**config.mk**
```make
export PLATFORM = asap7
export DESIGN_NAME = edge_event_capture
export DESIGN_NICKNAME = d
export VERILOG_FILES = /design/src/rtl/edge_event_capture.sv
export SDC_FILE = /design/constraint.sdc
export NUM_CORES = 1
export LEC_CHECK = 0
export ABC_AREA = 1
export ABC_CLOCK_PERIOD_IN_PS = 610
export BUFFER_PORTS_ARGS = -buffer_cell BUFx2_ASAP7_75t_R
export CORE_MARGIN = 1
export CORE_UTILIZATION = 55
export CORNER = TC
export CTS_BUF_LIST = BUFx8_ASAP7_75t_R
export DETAILED_ROUTE_END_ITERATION = 10
export PLACE_DENSITY = 0.87
export SYNTH_ARGS = -nofsm -noshare
export SYNTH_HDL_FRONTEND = slang
export SYNTH_SLANG_ARGS = --single-unit
```
**constraint.sdc**
```tcl
# times in ps, capacitances in fF
create_clock -name clk -period 610 [get_ports clk]
set_input_delay 152.5 -clock clk [delete_from_list [all_inputs] [get_ports clk]]
set_output_delay 152.5 -clock clk [all_outputs]
set_load 1 [all_outputs]
```
**src/rtl/edge_event_capture.sv**
```systemverilog
// Multi-channel input conditioner: synchroniser, glitch filter, edge qualification,
// stretched pulse, sticky flag and saturating event counter per channel.
module edge_event_capture #(
  parameter int CHANNELS      = 4,
  parameter int SYNC_STAGES   = 2,
  parameter int FILTER_CYCLES = 4,
  parameter int PULSE_WIDTH   = 1,
  parameter int CNT_W         = 8
) (
  input  logic                      clk,
  input  logic                      rst,
  input  logic [CHANNELS-1:0]       sig_in,
  input  logic [2*CHANNELS-1:0]     edge_mode,
  input  logic [CHANNELS-1:0]       sticky_clr,
  output logic [CHANNELS-1:0]       level_out,
  output logic [CHANNELS-1:0]       pulse_out,
  output logic [CHANNELS-1:0]       event_sticky,
  output logic                      event_any,
  output logic [CHANNELS*CNT_W-1:0] event_count
);

  localparam int FLT_W = $clog2(FILTER_CYCLES + 1);
  localparam int STR_W = $clog2(PULSE_WIDTH + 1);
  localparam logic [FLT_W-1:0] FLT_LAST = FLT_W'(FILTER_CYCLES - 1);
  localparam logic [STR_W-1:0] STR_LOAD = STR_W'(PULSE_WIDTH);
  localparam logic [CNT_W-1:0] CNT_MAX  = '1;

  logic [CHANNELS-1:0] sync_q [SYNC_STAGES];
  logic [CHANNELS-1:0] sync_d [SYNC_STAGES];
  logic [CHANNELS-1:0] s;

  logic [FLT_W-1:0]    flt_cnt_q [CHANNELS];
  logic [FLT_W-1:0]    flt_cnt_d [CHANNELS];
  logic [STR_W-1:0]    str_cnt_q [CHANNELS];
  logic [STR_W-1:0]    str_cnt_d [CHANNELS];
  logic [CNT_W-1:0]    evt_cnt_q [CHANNELS];
  logic [CNT_W-1:0]    evt_cnt_d [CHANNELS];

  logic [CHANNELS-1:0] level_q, level_d;
  logic [CHANNELS-1:0] pulse_q, pulse_d;
  logic [CHANNELS-1:0] sticky_q, sticky_d;
  logic [CHANNELS-1:0] toggle, qual;

  function automatic logic [CNT_W-1:0] sat_inc(input logic [CNT_W-1:0] v);
    return (v == CNT_MAX) ? v : v + CNT_W'(1);
  endfunction

  function automatic logic [STR_W-1:0] str_dec(input logic [STR_W-1:0] v);
    return (v == '0) ? v : v - STR_W'(1);
  endfunction

  assign s = sync_q[SYNC_STAGES-1];

  always_comb begin
    sync_d[0] = sig_in;
    for (int k = 1; k < SYNC_STAGES; k++) begin
      sync_d[k] = sync_q[k-1];
    end

    toggle   = '0;
    qual     = '0;
    level_d  = level_q;
    pulse_d  = '0;
    sticky_d = sticky_q;
    for (int c = 0; c < CHANNELS; c++) begin
      flt_cnt_d[c] = flt_cnt_q[c];
      str_cnt_d[c] = str_cnt_q[c];
      evt_cnt_d[c] = evt_cnt_q[c];

      // A synced change is accepted only after persisting FILTER_CYCLES edges
      toggle[c] = (s[c] != level_q[c]) && (flt_cnt_q[c] == FLT_LAST);
      if ((s[c] == level_q[c]) || toggle[c]) begin
        flt_cnt_d[c] = '0;
      end else begin
        flt_cnt_d[c] = flt_cnt_q[c] + FLT_W'(1);
      end
      level_d[c] = level_q[c] ^ toggle[c];

      // level_q=0 before the toggle means a rise, otherwise a fall
      qual[c] = toggle[c] && (level_q[c] ? edge_mode[2*c+1] : edge_mode[2*c]);

      str_cnt_d[c] = qual[c] ? STR_LOAD : str_dec(str_cnt_q[c]);
      pulse_d[c]   = (str_cnt_d[c] != '0);

      // A qualified edge wins over a same-cycle clear
      if (qual[c]) begin
        sticky_d[c]  = 1'b1;
        evt_cnt_d[c] = sticky_clr[c] ? CNT_W'(1) : sat_inc(evt_cnt_q[c]);
      end else if (sticky_clr[c]) begin
        sticky_d[c]  = 1'b0;
        evt_cnt_d[c] = '0;
      end
    end
  end

  always_ff @(posedge clk) begin
    if (!rst) begin
      for (int k = 0; k < SYNC_STAGES; k++) begin
        sync_q[k] <= '0;
      end
      for (int c = 0; c < CHANNELS; c++) begin
        flt_cnt_q[c] <= '0;
        str_cnt_q[c] <= '0;
        evt_cnt_q[c] <= '0;
      end
      level_q  <= '0;
      pulse_q  <= '0;
      sticky_q <= '0;
    end else begin
      for (int k = 0; k < SYNC_STAGES; k++) begin
        sync_q[k] <= sync_d[k];
      end
      for (int c = 0; c < CHANNELS; c++) begin
        flt_cnt_q[c] <= flt_cnt_d[c];
        str_cnt_q[c] <= str_cnt_d[c];
        evt_cnt_q[c] <= evt_cnt_d[c];
      end
      level_q  <= level_d;
      pulse_q  <= pulse_d;
      sticky_q <= sticky_d;
    end
  end

  assign level_out    = level_q;
  assign pulse_out    = pulse_q;
  assign event_sticky = sticky_q;
  assign event_any    = |sticky_q;

  for (genvar g = 0; g < CHANNELS; g++) begin : g_cnt
    assign event_count[CNT_W*g +: CNT_W] = evt_cnt_q[g];
  end

endmodule
```
==> results of run 1 <==
-- registers in the layout, indices dropped and copies added, names as in the netlist --
| name | count |
|---|---|
| evt_cnt_q | 32 |
| flt_cnt_q | 12 |
| pulse_out | 4 |
| level_out | 4 |
| sync_q | 8 |
| event_sticky | 4 |
-- cells in the mapped netlist (all sizes together) --
cell and number:
AND2 5, AND3 11, AO21 7, AOI21 41
BUF 12, DFFHQN 64, INV 62, NAND2 52
NAND3 5, NOR2 49, NOR3 8, OA211 3
OAI21 32, OR2 2, OR3 4, OR4 1
XNOR2 4, XOR2 28
-- cell families (layout without fill, tap and decap cells) --
kind of cell	after synthesis	count (layout)	synth area share, %
simple gates	137	137	27.2
xor+xnor	32	32	10.1
flops	64	64	36.4
compound gates	83	83	18.5
buf+inv	74	141	7.77
-- layer usage --
metal / track usage [%] / vias up / wire (microns)
M6: 0 / 0 / 0
M1: - / 1333 / -
M5: 3.43 / 0 / 38
M7: 0 / - / 0
M3: 14.9 / 136 / 393
M2: 16.6 / 1715 / 302
M4: 2.45 / 44 / 68
-- where the power goes --
group	total (mW)	switching (mW)	leakage, nW	internal [mW]
registers	0.127	0.000964	14.1	0.126
clock network	0.108	0.0456	2.86	0.0628
logic	0.0119	0.00809	34.9	0.00376
total	0.247	0.0546	51.8	0.192
-- final timing paths --
kind                                                      to  slack (ps)
worst min-delay path                 sync_q[0][4]$_SDFF_PN0_          49
worst min register to register       sync_q[0][4]$_SDFF_PN0_          49
worst max register to register  evt_cnt_q[1][5]$_SDFFE_PN0P_         372
worst max-delay path                               event_any         270
-- worst max-delay path: stages (launching register included) --
cell	delay, ps
DFFHQNx1	58
INVx1	17
OR4x1	39
BUFx2	21
-- cell type report --
class	count	area [sq um]
clock buffer	11	1.92
clock inverter	5	0.277
fill	465	32.0
inverter	62	2.78
multi-input combinational	252	28.6
sequential	64	18.7
tap	70	2.04
timing repair buffer	63	4.61
-- per-stage QoR --
step                      hold WS (ps)  utilization [%]  cell area [sq um]  setup slack [ps]  total power [mW]
after floorplan                   48.2                -               51.2               310             0.140
after global placement            49.6             62.4               56.7               224             0.142
final                             48.6             64.8               58.9               270             0.247
after detailed placement          49.7             62.4               56.7               222             0.142
after global routing              52.2             64.8               58.9               265             0.252
after CTS                         49.5             64.8               58.9               270             0.247
==> results_dict.tcl, run 1 <==
set metrics [dict create \
    status "finished, final reports clean" \
    rsz0062_at_grt "no" \
    design.die.area_sq_um 136 \
    numPlacedInstances 511 \
    cts_tree "done" \
    timing.final.crit_period_ps 340 \
    worst_slew_margin_rel_pct 41.6 \
    final_cells 527 \
    grt_pass1_vias 3225 \
    cts-root-buf "BUFx8" \
    synthCells 390 \
    cellLeakagePower_nw 51.8 \
    crit_path_end_kind "output pin" \
    worst_slew_pin_slew_ps 187 \
    hold_violations 0 \
    routed_wirelength_microns 802 \
    grt_overflow 0 \
    post_cts_resized 0 \
    cap_viol_max_count 0 \
    holdCritPathClass "flip-flop to flip-flop" \
    ys_types 26 \
    yosysTopAreaCellShare_pct 36.4 \
    crit_type "flip-flop to output pin" \
    rows 35 \
    cp_max_fo 2 \
    worst-r2r-cell-count 5 \
    cp-startpoint "event_sticky[1]$_SDFFE_PN0P_" \
    hp-start "sync_q[0][0]$_SDFF_PN0_" \
    yosysTopAreaCell "DFFHQNx1" \
    hold_depth 1 \
    grt_max_degree 32 \
    die_h_microns 11.7 \
    io_pins 63 \
    max_freq_mhz 2940 \
    synth_nets 408 \
    viasPerCell 6.13 \
    synth.ff_latch_count 64 \
    avgSynthCellArea_sq_um 0.131 \
    slew_viol_final 0 \
    fin_skew_ps 2.79 \
    layout-drive-gt1-share_pct 29.8 \
    dieWidth_microns 11.7 \
    cts_sinks 64 \
    start_util_pct 56.4 \
    grtUsageTotal_pct 7.63 \
    wl_per_cell_microns 1.52 \
    diodes 0 \
    yosys-top-cells-area "DFFHQNx1 36%, AOI21x1 9.3%, XOR2x2 8.8%" \
    drt_iter0_drc 51 \
    clk_latency_ps 52 \
    ctsHoldBuffers 0 \
    dr.pass1.iters 4 \
    area_growth_syn_to_layout_pct 14.9 \
    layout_commonest_cell "DFFHQNx1" \
    synth_area_sq_um 51.2 \
    cts_buffers 9 \
    crit_required_ps 458 \
    hpwl_microns 638 \
    cp-start-kind "flip-flop" \
    setup_viol_count_final 0 \
    layout_common_cells "64 x DFFHQNx1, 62 x BUFx2, 59 x INVx1" \
    portBuffers 62 \
    setup_tns_ps 0 \
    final_nets 470 \
    pwr_density_cell_nw_per_um2 4190 \
    cts_setup_buffers 0 \
    finalWeightedCongestion 0.539 \
    r2r-start "level_out[1]$_SDFF_PN0_" \
    core-area_sq_um 90.8 \
    vdd_drop_max_uv 1330 \
    grt_pass1_wl_mm 1.36 \
    vias 3228 \
    ys_seq_area_share_pct 36.4 \
    worstPathArrival_ps 187 \
    finalCritPeriodShare_pct 55.7 \
    ys_warn_count 1 \
    clk_pin_slew_worst_paths_ps 15 \
    drc 0 \
    antenna_left 0 \
    cts_buffer_depth 2 \
    htreeDepth 3 \
]
Note: power is estimated with default switching activity, not from simulation.
==> inputs of run 2 (changes only) <==
ABC_AREA = 0   (was 1)
ABC_CLOCK_PERIOD_IN_PS = 330   (was 610)
PLACE_DENSITY = 0.88   (was 0.87)
clock period = 330 ps   (was 610 ps; I/O delays follow)
==> run 2 against run 1 <==
  * Design area shrank 14%
  * Setup slack worse by 230 ps
  * Non-clock buffer count up 2
  * Critical path depth up 2
  * Critical endpoint is now evt_cnt_q[2][0]$_SDFFE_PN0P_
==> results_dict.tcl, run 2 <==
set metrics [dict create \
    status "finished, final reports clean" \
    synthCells 334 \
    synth_nets 352 \
    setup_viol_count_final 0 \
    cellLeakagePower_nw 47.7 \
    io_pins 63 \
    ys_seq_area_share_pct 43.7 \
    design.die.area_sq_um 117 \
    grt_pass1_wl_mm 1.24 \
    grt_max_degree 27 \
    area_growth_syn_to_layout_pct 19.1 \
    yosys-top-cells-area "DFFHQNx1 44%, INVx1 6.3%, AND3x1 5.3%" \
    post-place-ws_ps 24.9 \
    vdd_drop_max_uv 2470 \
    vias 3033 \
    avgSynthCellArea_sq_um 0.128 \
    ys_warn_count 1 \
    dr.pass1.iters 4 \
    fin_skew_ps 3.10 \
    crit_required_ps 377 \
    grt_overflow 0 \
    diodes 0 \
    finalWeightedCongestion 0.531 \
    final_area_sq_um 50.8 \
    yosysTopAreaCell "DFFHQNx1" \
    antenna_left 0 \
    synth_flop_cell "DFFHQNx1" \
    cts_buffer_depth 2 \
    critical_path.cell_chain "XOR2x2 > AND4x1 > NOR2x1 > OR3x1 > OA211x2" \
    cts_tree "done" \
    setup_tns_ps 0 \
    final_nets 419 \
    cts_setup_buffers 0 \
    worst_hold_slack_ps 48.0 \
    hpwl_microns 567 \
    post_cts_resized 0 \
    rsz0062_at_grt "no" \
    cts_sinks 64 \
    pwr_density_cell_nw_per_um2 8850 \
    cp_max_fo 10 \
    reg_top3 "evt_cnt_q x32, flt_cnt_q x12, sync_q x8" \
    ys_types 28 \
    synth.most_common_cell "DFFHQNx1" \
    dieWidth_microns 10.8 \
    placed_cell_area_sq_um 48.6 \
    ctsHoldBuffers 0 \
    slew_viol_final 0 \
    worstPathArrival_ps 341 \
    finalCritPeriodShare_pct 89.0 \
    post-route-util_pct 67.2 \
    largest-register "evt_cnt_q" \
    clk_pin_slew_worst_paths_ps 15 \
    cap_viol_max_count 0 \
    wl_per_cell_microns 1.60 \
    grtUsageTotal_pct 8.27 \
    max_freq_mhz 3410 \
    clk_latency_ps 53 \
    crit_type "flip-flop to flip-flop" \
    synth_area_sq_um 42.7 \
    grt_pass1_vias 2925 \
    final.setup.worst_slack_ps 36.3 \
    timing.final.crit_period_ps 294 \
    rows 32 \
    portBuffers 62 \
    yosysTopAreaCellShare_pct 43.7 \
    synth.ff_latch_count 64 \
    cp_slowest_stage_delay_ps 63 \
    hold_violations 0 \
    ys_top_cells_by_count "64 x DFFHQNx1, 61 x INVx1, 26 x AND3x1" \
    worst_slew_pin_slew_ps 97.0 \
    start_util_pct 56.4 \
    synthArstFlopShare_pct 0 \
    holdCritPathClass "flip-flop to flip-flop" \
    cp-start-kind "flip-flop" \
    drc 0 \
    worst_slew_margin_rel_pct 69.7 \
    layout_commonest_cell "DFFHQNx1" \
    largest_reg_flops 32 \
    viasPerCell 6.45 \
    htreeDepth 3 \
    cts-root-buf "BUFx8" \
    die_h_microns 10.8 \
    routed_wirelength_microns 752 \
    cts_buffers 9 \
    layout-drive-gt1-share_pct 34.5 \
    core-area_sq_um 75.6 \
    layout_common_cells "64 x DFFHQNx1, 62 x INVx1, 62 x BUFx2" \
    crit_path_end_kind "flip-flop" \
    drt_iter0_drc 88 \
    slowest_stage "DFFHQNx1" \
]
==> run 2: changes by cell type after synthesis, sizes merged, moves of 15 or more <==
cell   before  now
OR3         4   20
OAI21      32   12
NAND2      52   10
AOI21      41    8
AND3       11   26
NOR2       49   17
XOR2       28    8
==> run 2: metrics by stage <==
| step | instances | total power, mW |
|---|---|---|
| CTS | 470 | 0.452 |
| detailed placement | 454 | 0.259 |
| floorplan | 334 | 0.253 |
| finish | 470 | 0.449 |
| global placement | 454 | 0.259 |
| global route | 470 | 0.460 |
==> run 2: worst max-delay path, delay by kind of cell, from the launching register on <==
family	cells	cell delay, ps
AOI/OAI and AO/OA	1	35
xor gates and xnor gates	1	44
DFF	1	63
and+or+nand+nor	3	143
==> run 2: final timing paths <==
kind                            from                           end  slack (ps)  cells after the start
max          level_out[2]$_SDFF_PN0_  evt_cnt_q[2][0]$_SDFFE_PN0P_          36                      5
max reg2reg  level_out[2]$_SDFF_PN0_  evt_cnt_q[2][0]$_SDFFE_PN0P_          36                      5
min          sync_q[0][1]$_SDFF_PN0_       sync_q[0][5]$_SDFF_PN0_          48                      1
min reg2reg  sync_q[0][1]$_SDFF_PN0_       sync_q[0][5]$_SDFF_PN0_          48                      1
==> run 2: cell type report <==
class                           count  area, sq um
Timing Repair Buffer               65         4.78
Clock buffer                       10         1.75
Sequential cell                    64         18.7
Fill cell                         415         24.8
Tap cell                           64         1.87
Clock inverter                      6        0.423
Inverter                           62         2.73
Multi-Input combinational cell    199         20.6
==> run 2: where the power goes <==
part           internal (mW)  leakage, nW  switching [mW]  total (mW)
clock                  0.109         2.82          0.0886       0.198
sequential             0.232         14.1         0.00146       0.234
combinational        0.00820         30.8         0.00996      0.0182
total                  0.349         47.7           0.100       0.449
==> run 2: logic make-up after synthesis <==
family / synth area share [%]
simple gates: 26.8
buf+inv: 7.96
compound gates: 16.9
flops: 43.7
xor+xnor: 4.58
==> run 2: per-layer routing <==
layer	part of all wire, %	up-vias	wire, microns	GRT usage (%)
M7	0	-	0	0
M6	0	0	0	0
M5	2.8	0	21	2.37
M4	11	30	86	4.46
M3	46	178	349	15.8
M2	39	1574	294	18.0
M1	-	1251	-	-
==> inputs of run 3 (changes only) <==
CORE_ASPECT_RATIO = 1.5   (was unset)
CORE_UTILIZATION = 50   (was 55)
PLACE_DENSITY = 0.82   (was 0.88)
==> run 3 against run 2 <==
  * Core utilization is 5.4 points lower
  * Final cell count is 3.8% higher
  * Largest power group unchanged
  * Wire length is 0.40% lower
  * Flip-flop and latch count stayed put
  * Non-clock buffer count stayed put
  * Critical endpoint unchanged
  * Design area is 1.1% higher
  * First-iteration DRC count is 49% lower
==> results_dict.tcl, run 3 (synthesis results as in run 2) <==
set metrics [dict create \
    status "finished, final reports clean" \
    p_seq_share_pct 51.8 \
    routed_wirelength_microns 749 \
    route.m4.wl_microns 73 \
    wl_per_cell_microns 1.53 \
    pwr-share-clk_pct 44.2 \
    cellLeakagePower_nw 47.7 \
    reg_top3 "evt_cnt_q x32, flt_cnt_q x12, sync_q x8" \
    grtUsageTotal_pct 7.57 \
    rrSetupSlack_ps 41 \
    cts_sinks 64 \
    holdCritPathClass "flip-flop to flip-flop" \
    drt_iter0_drc 45 \
    diodes 0 \
    max_freq_mhz 3460 \
    viasPerCell 6.22 \
    cp-start-kind "flip-flop" \
    io_pins 63 \
    p_switching_mw 0.0951 \
    swShare_pct 21.0 \
    grt_pass1_wl_mm 1.25 \
    hold_violations 0 \
    finalCritPeriodShare_pct 87.6 \
    area_growth_syn_to_layout_pct 20.4 \
    wl_m3_microns 369 \
    setup_viol_count_final 0 \
    antenna_left 0 \
    cts_tree "done" \
    worst_slew_pin_slew_ps 101 \
    grt_overflow 0 \
    dieWidth_microns 9.54 \
    hold_depth 1 \
    layout_commonest_cell "DFFHQNx1" \
    worst-r2r-cell-count 5 \
    cp_max_fo 10 \
    portBuffers 62 \
    layout-drive-gt1-share_pct 34.2 \
    drc 0 \
    hp-start "sync_q[0][0]$_SDFF_PN0_" \
    grt_pass1_vias 2911 \
    rsz0062_at_grt "no" \
    crit_required_ps 376 \
    hpwl_microns 567 \
    cts_buffer_depth 2 \
    fin_skew_ps 3.52 \
    clk_pin_slew_worst_paths_ps 14 \
    post-place-ws_ps 27.7 \
    cts_buffers 9 \
    vias 3034 \
    worstPathArrival_ps 335 \
    final_area_sq_um 51.4 \
    p_int_mw 0.357 \
    vdd_drop_max_uv 2820 \
    design.die.area_sq_um 127 \
    core-area_sq_um 83.1 \
    timing.final.crit_period_ps 289 \
    r2r-start "level_out[2]$_SDFF_PN0_" \
    final_nets 419 \
    worst_slew_margin_rel_pct 68.4 \
    p_comb_share_pct 4.0 \
    ctsHoldBuffers 0 \
    start_util_pct 51.3 \
    m2_length_microns 271 \
    die_h_microns 13.3 \
    rows 41 \
    slew_viol_final 0 \
    worst_hold_slack_ps 48.0 \
    crit_type "flip-flop to flip-flop" \
    dr.pass1.iters 3 \
    final.setup.worst_slack_ps 41.1 \
    clk_latency_ps 53 \
    cts-root-buf "BUFx8" \
    grt_max_degree 37 \
    setup_tns_ps 0 \
    htreeDepth 3 \
    r2r_end "evt_cnt_q[2][0]$_SDFFE_PN0P_" \
    largest_reg_flops 32 \
    pwr_density_cell_nw_per_um2 8800 \
    cts_setup_buffers 0 \
    placed_cell_area_sq_um 49.2 \
    post_cts_resized 0 \
    finalWeightedCongestion 0.534 \
    crit_path_end_kind "flip-flop" \
    largest-register "evt_cnt_q" \
    min_delay_worst_endpoint "sync_q[0][4]$_SDFF_PN0_" \
    finalPower_mw 0.452 \
    cap_viol_max_count 0 \
    layout_common_cells "64 x DFFHQNx1, 63 x INVx1, 62 x BUFx2" \
]
## run 3: cell count changes in the layout (fill, tap and decap cells not counted), sizes merged
cell  delta
INV      -1
BUF      +1
## run 3: metal layers
| metal | track usage (%) | up-vias | share of wire, % |
|---|---|---|---|
| M1 | - | 1251 | - |
| M5 | 3.80 | 0 | 4.5 |
| M2 | 14.9 | 1592 | 36 |
| M7 | 0 | - | 0 |
| M4 | 3.03 | 39 | 9.7 |
| M6 | 0 | 0 | 0 |
| M3 | 15.4 | 152 | 49 |
## run 3: layout make-up
type                       count  area (sq um)
clock inverter                 5         0.277
tap                           82          2.39
multi-input combinational    199          20.6
clock buffer                  11          1.92
inverter                      62          2.73
timing repair buffer          65          4.78
sequential                    64          18.7
fill                         438          31.7
## run 3: per-stage QoR
stage	cells	util (%)
2_1_floorplan	334	-
3_3_place_gp	472	59.2
3_5_place_dp	472	59.2
4_1_cts	488	61.8
5_1_grt	488	61.8
6_report	488	61.8
## run 3: power by group through the flow
stage | combinational (mW) | clock, mW | sequential (mW)
finish | 0.0182 | 0.200 | 0.234
global route | 0.0191 | 0.209 | 0.234
CTS | 0.0183 | 0.202 | 0.234
detailed placement | 0.0182 | 0 | 0.241
floorplan | 0.0125 | 0 | 0.241
global placement | 0.0180 | 0 | 0.241
## run 3: worst max path at each step
stage / slack (ps) / endpoint / from
2_1_floorplan: 60 / evt_cnt_q[2][0]$_SDFFE_PN0P_ / evt_cnt_q[2][1]$_SDFFE_PN0P_
3_3_place_gp: 32 / evt_cnt_q[2][7]$_SDFFE_PN0P_ / edge_mode[4]
3_5_place_dp: 28 / evt_cnt_q[2][7]$_SDFFE_PN0P_ / edge_mode[4]
4_1_cts: 41 / evt_cnt_q[2][0]$_SDFFE_PN0P_ / level_out[2]$_SDFF_PN0_
5_1_grt: 29 / evt_cnt_q[2][0]$_SDFFE_PN0P_ / level_out[2]$_SDFF_PN0_
6_report: 41 / evt_cnt_q[2][0]$_SDFFE_PN0P_ / level_out[2]$_SDFF_PN0_
## run 3: worst max-delay path: stages, from the launching register on
cell      delay, ps
DFFHQNx1         63
XOR2x2           44
AND4x1           60
NOR2x1           43
OR3x1            36
OA211x2          36
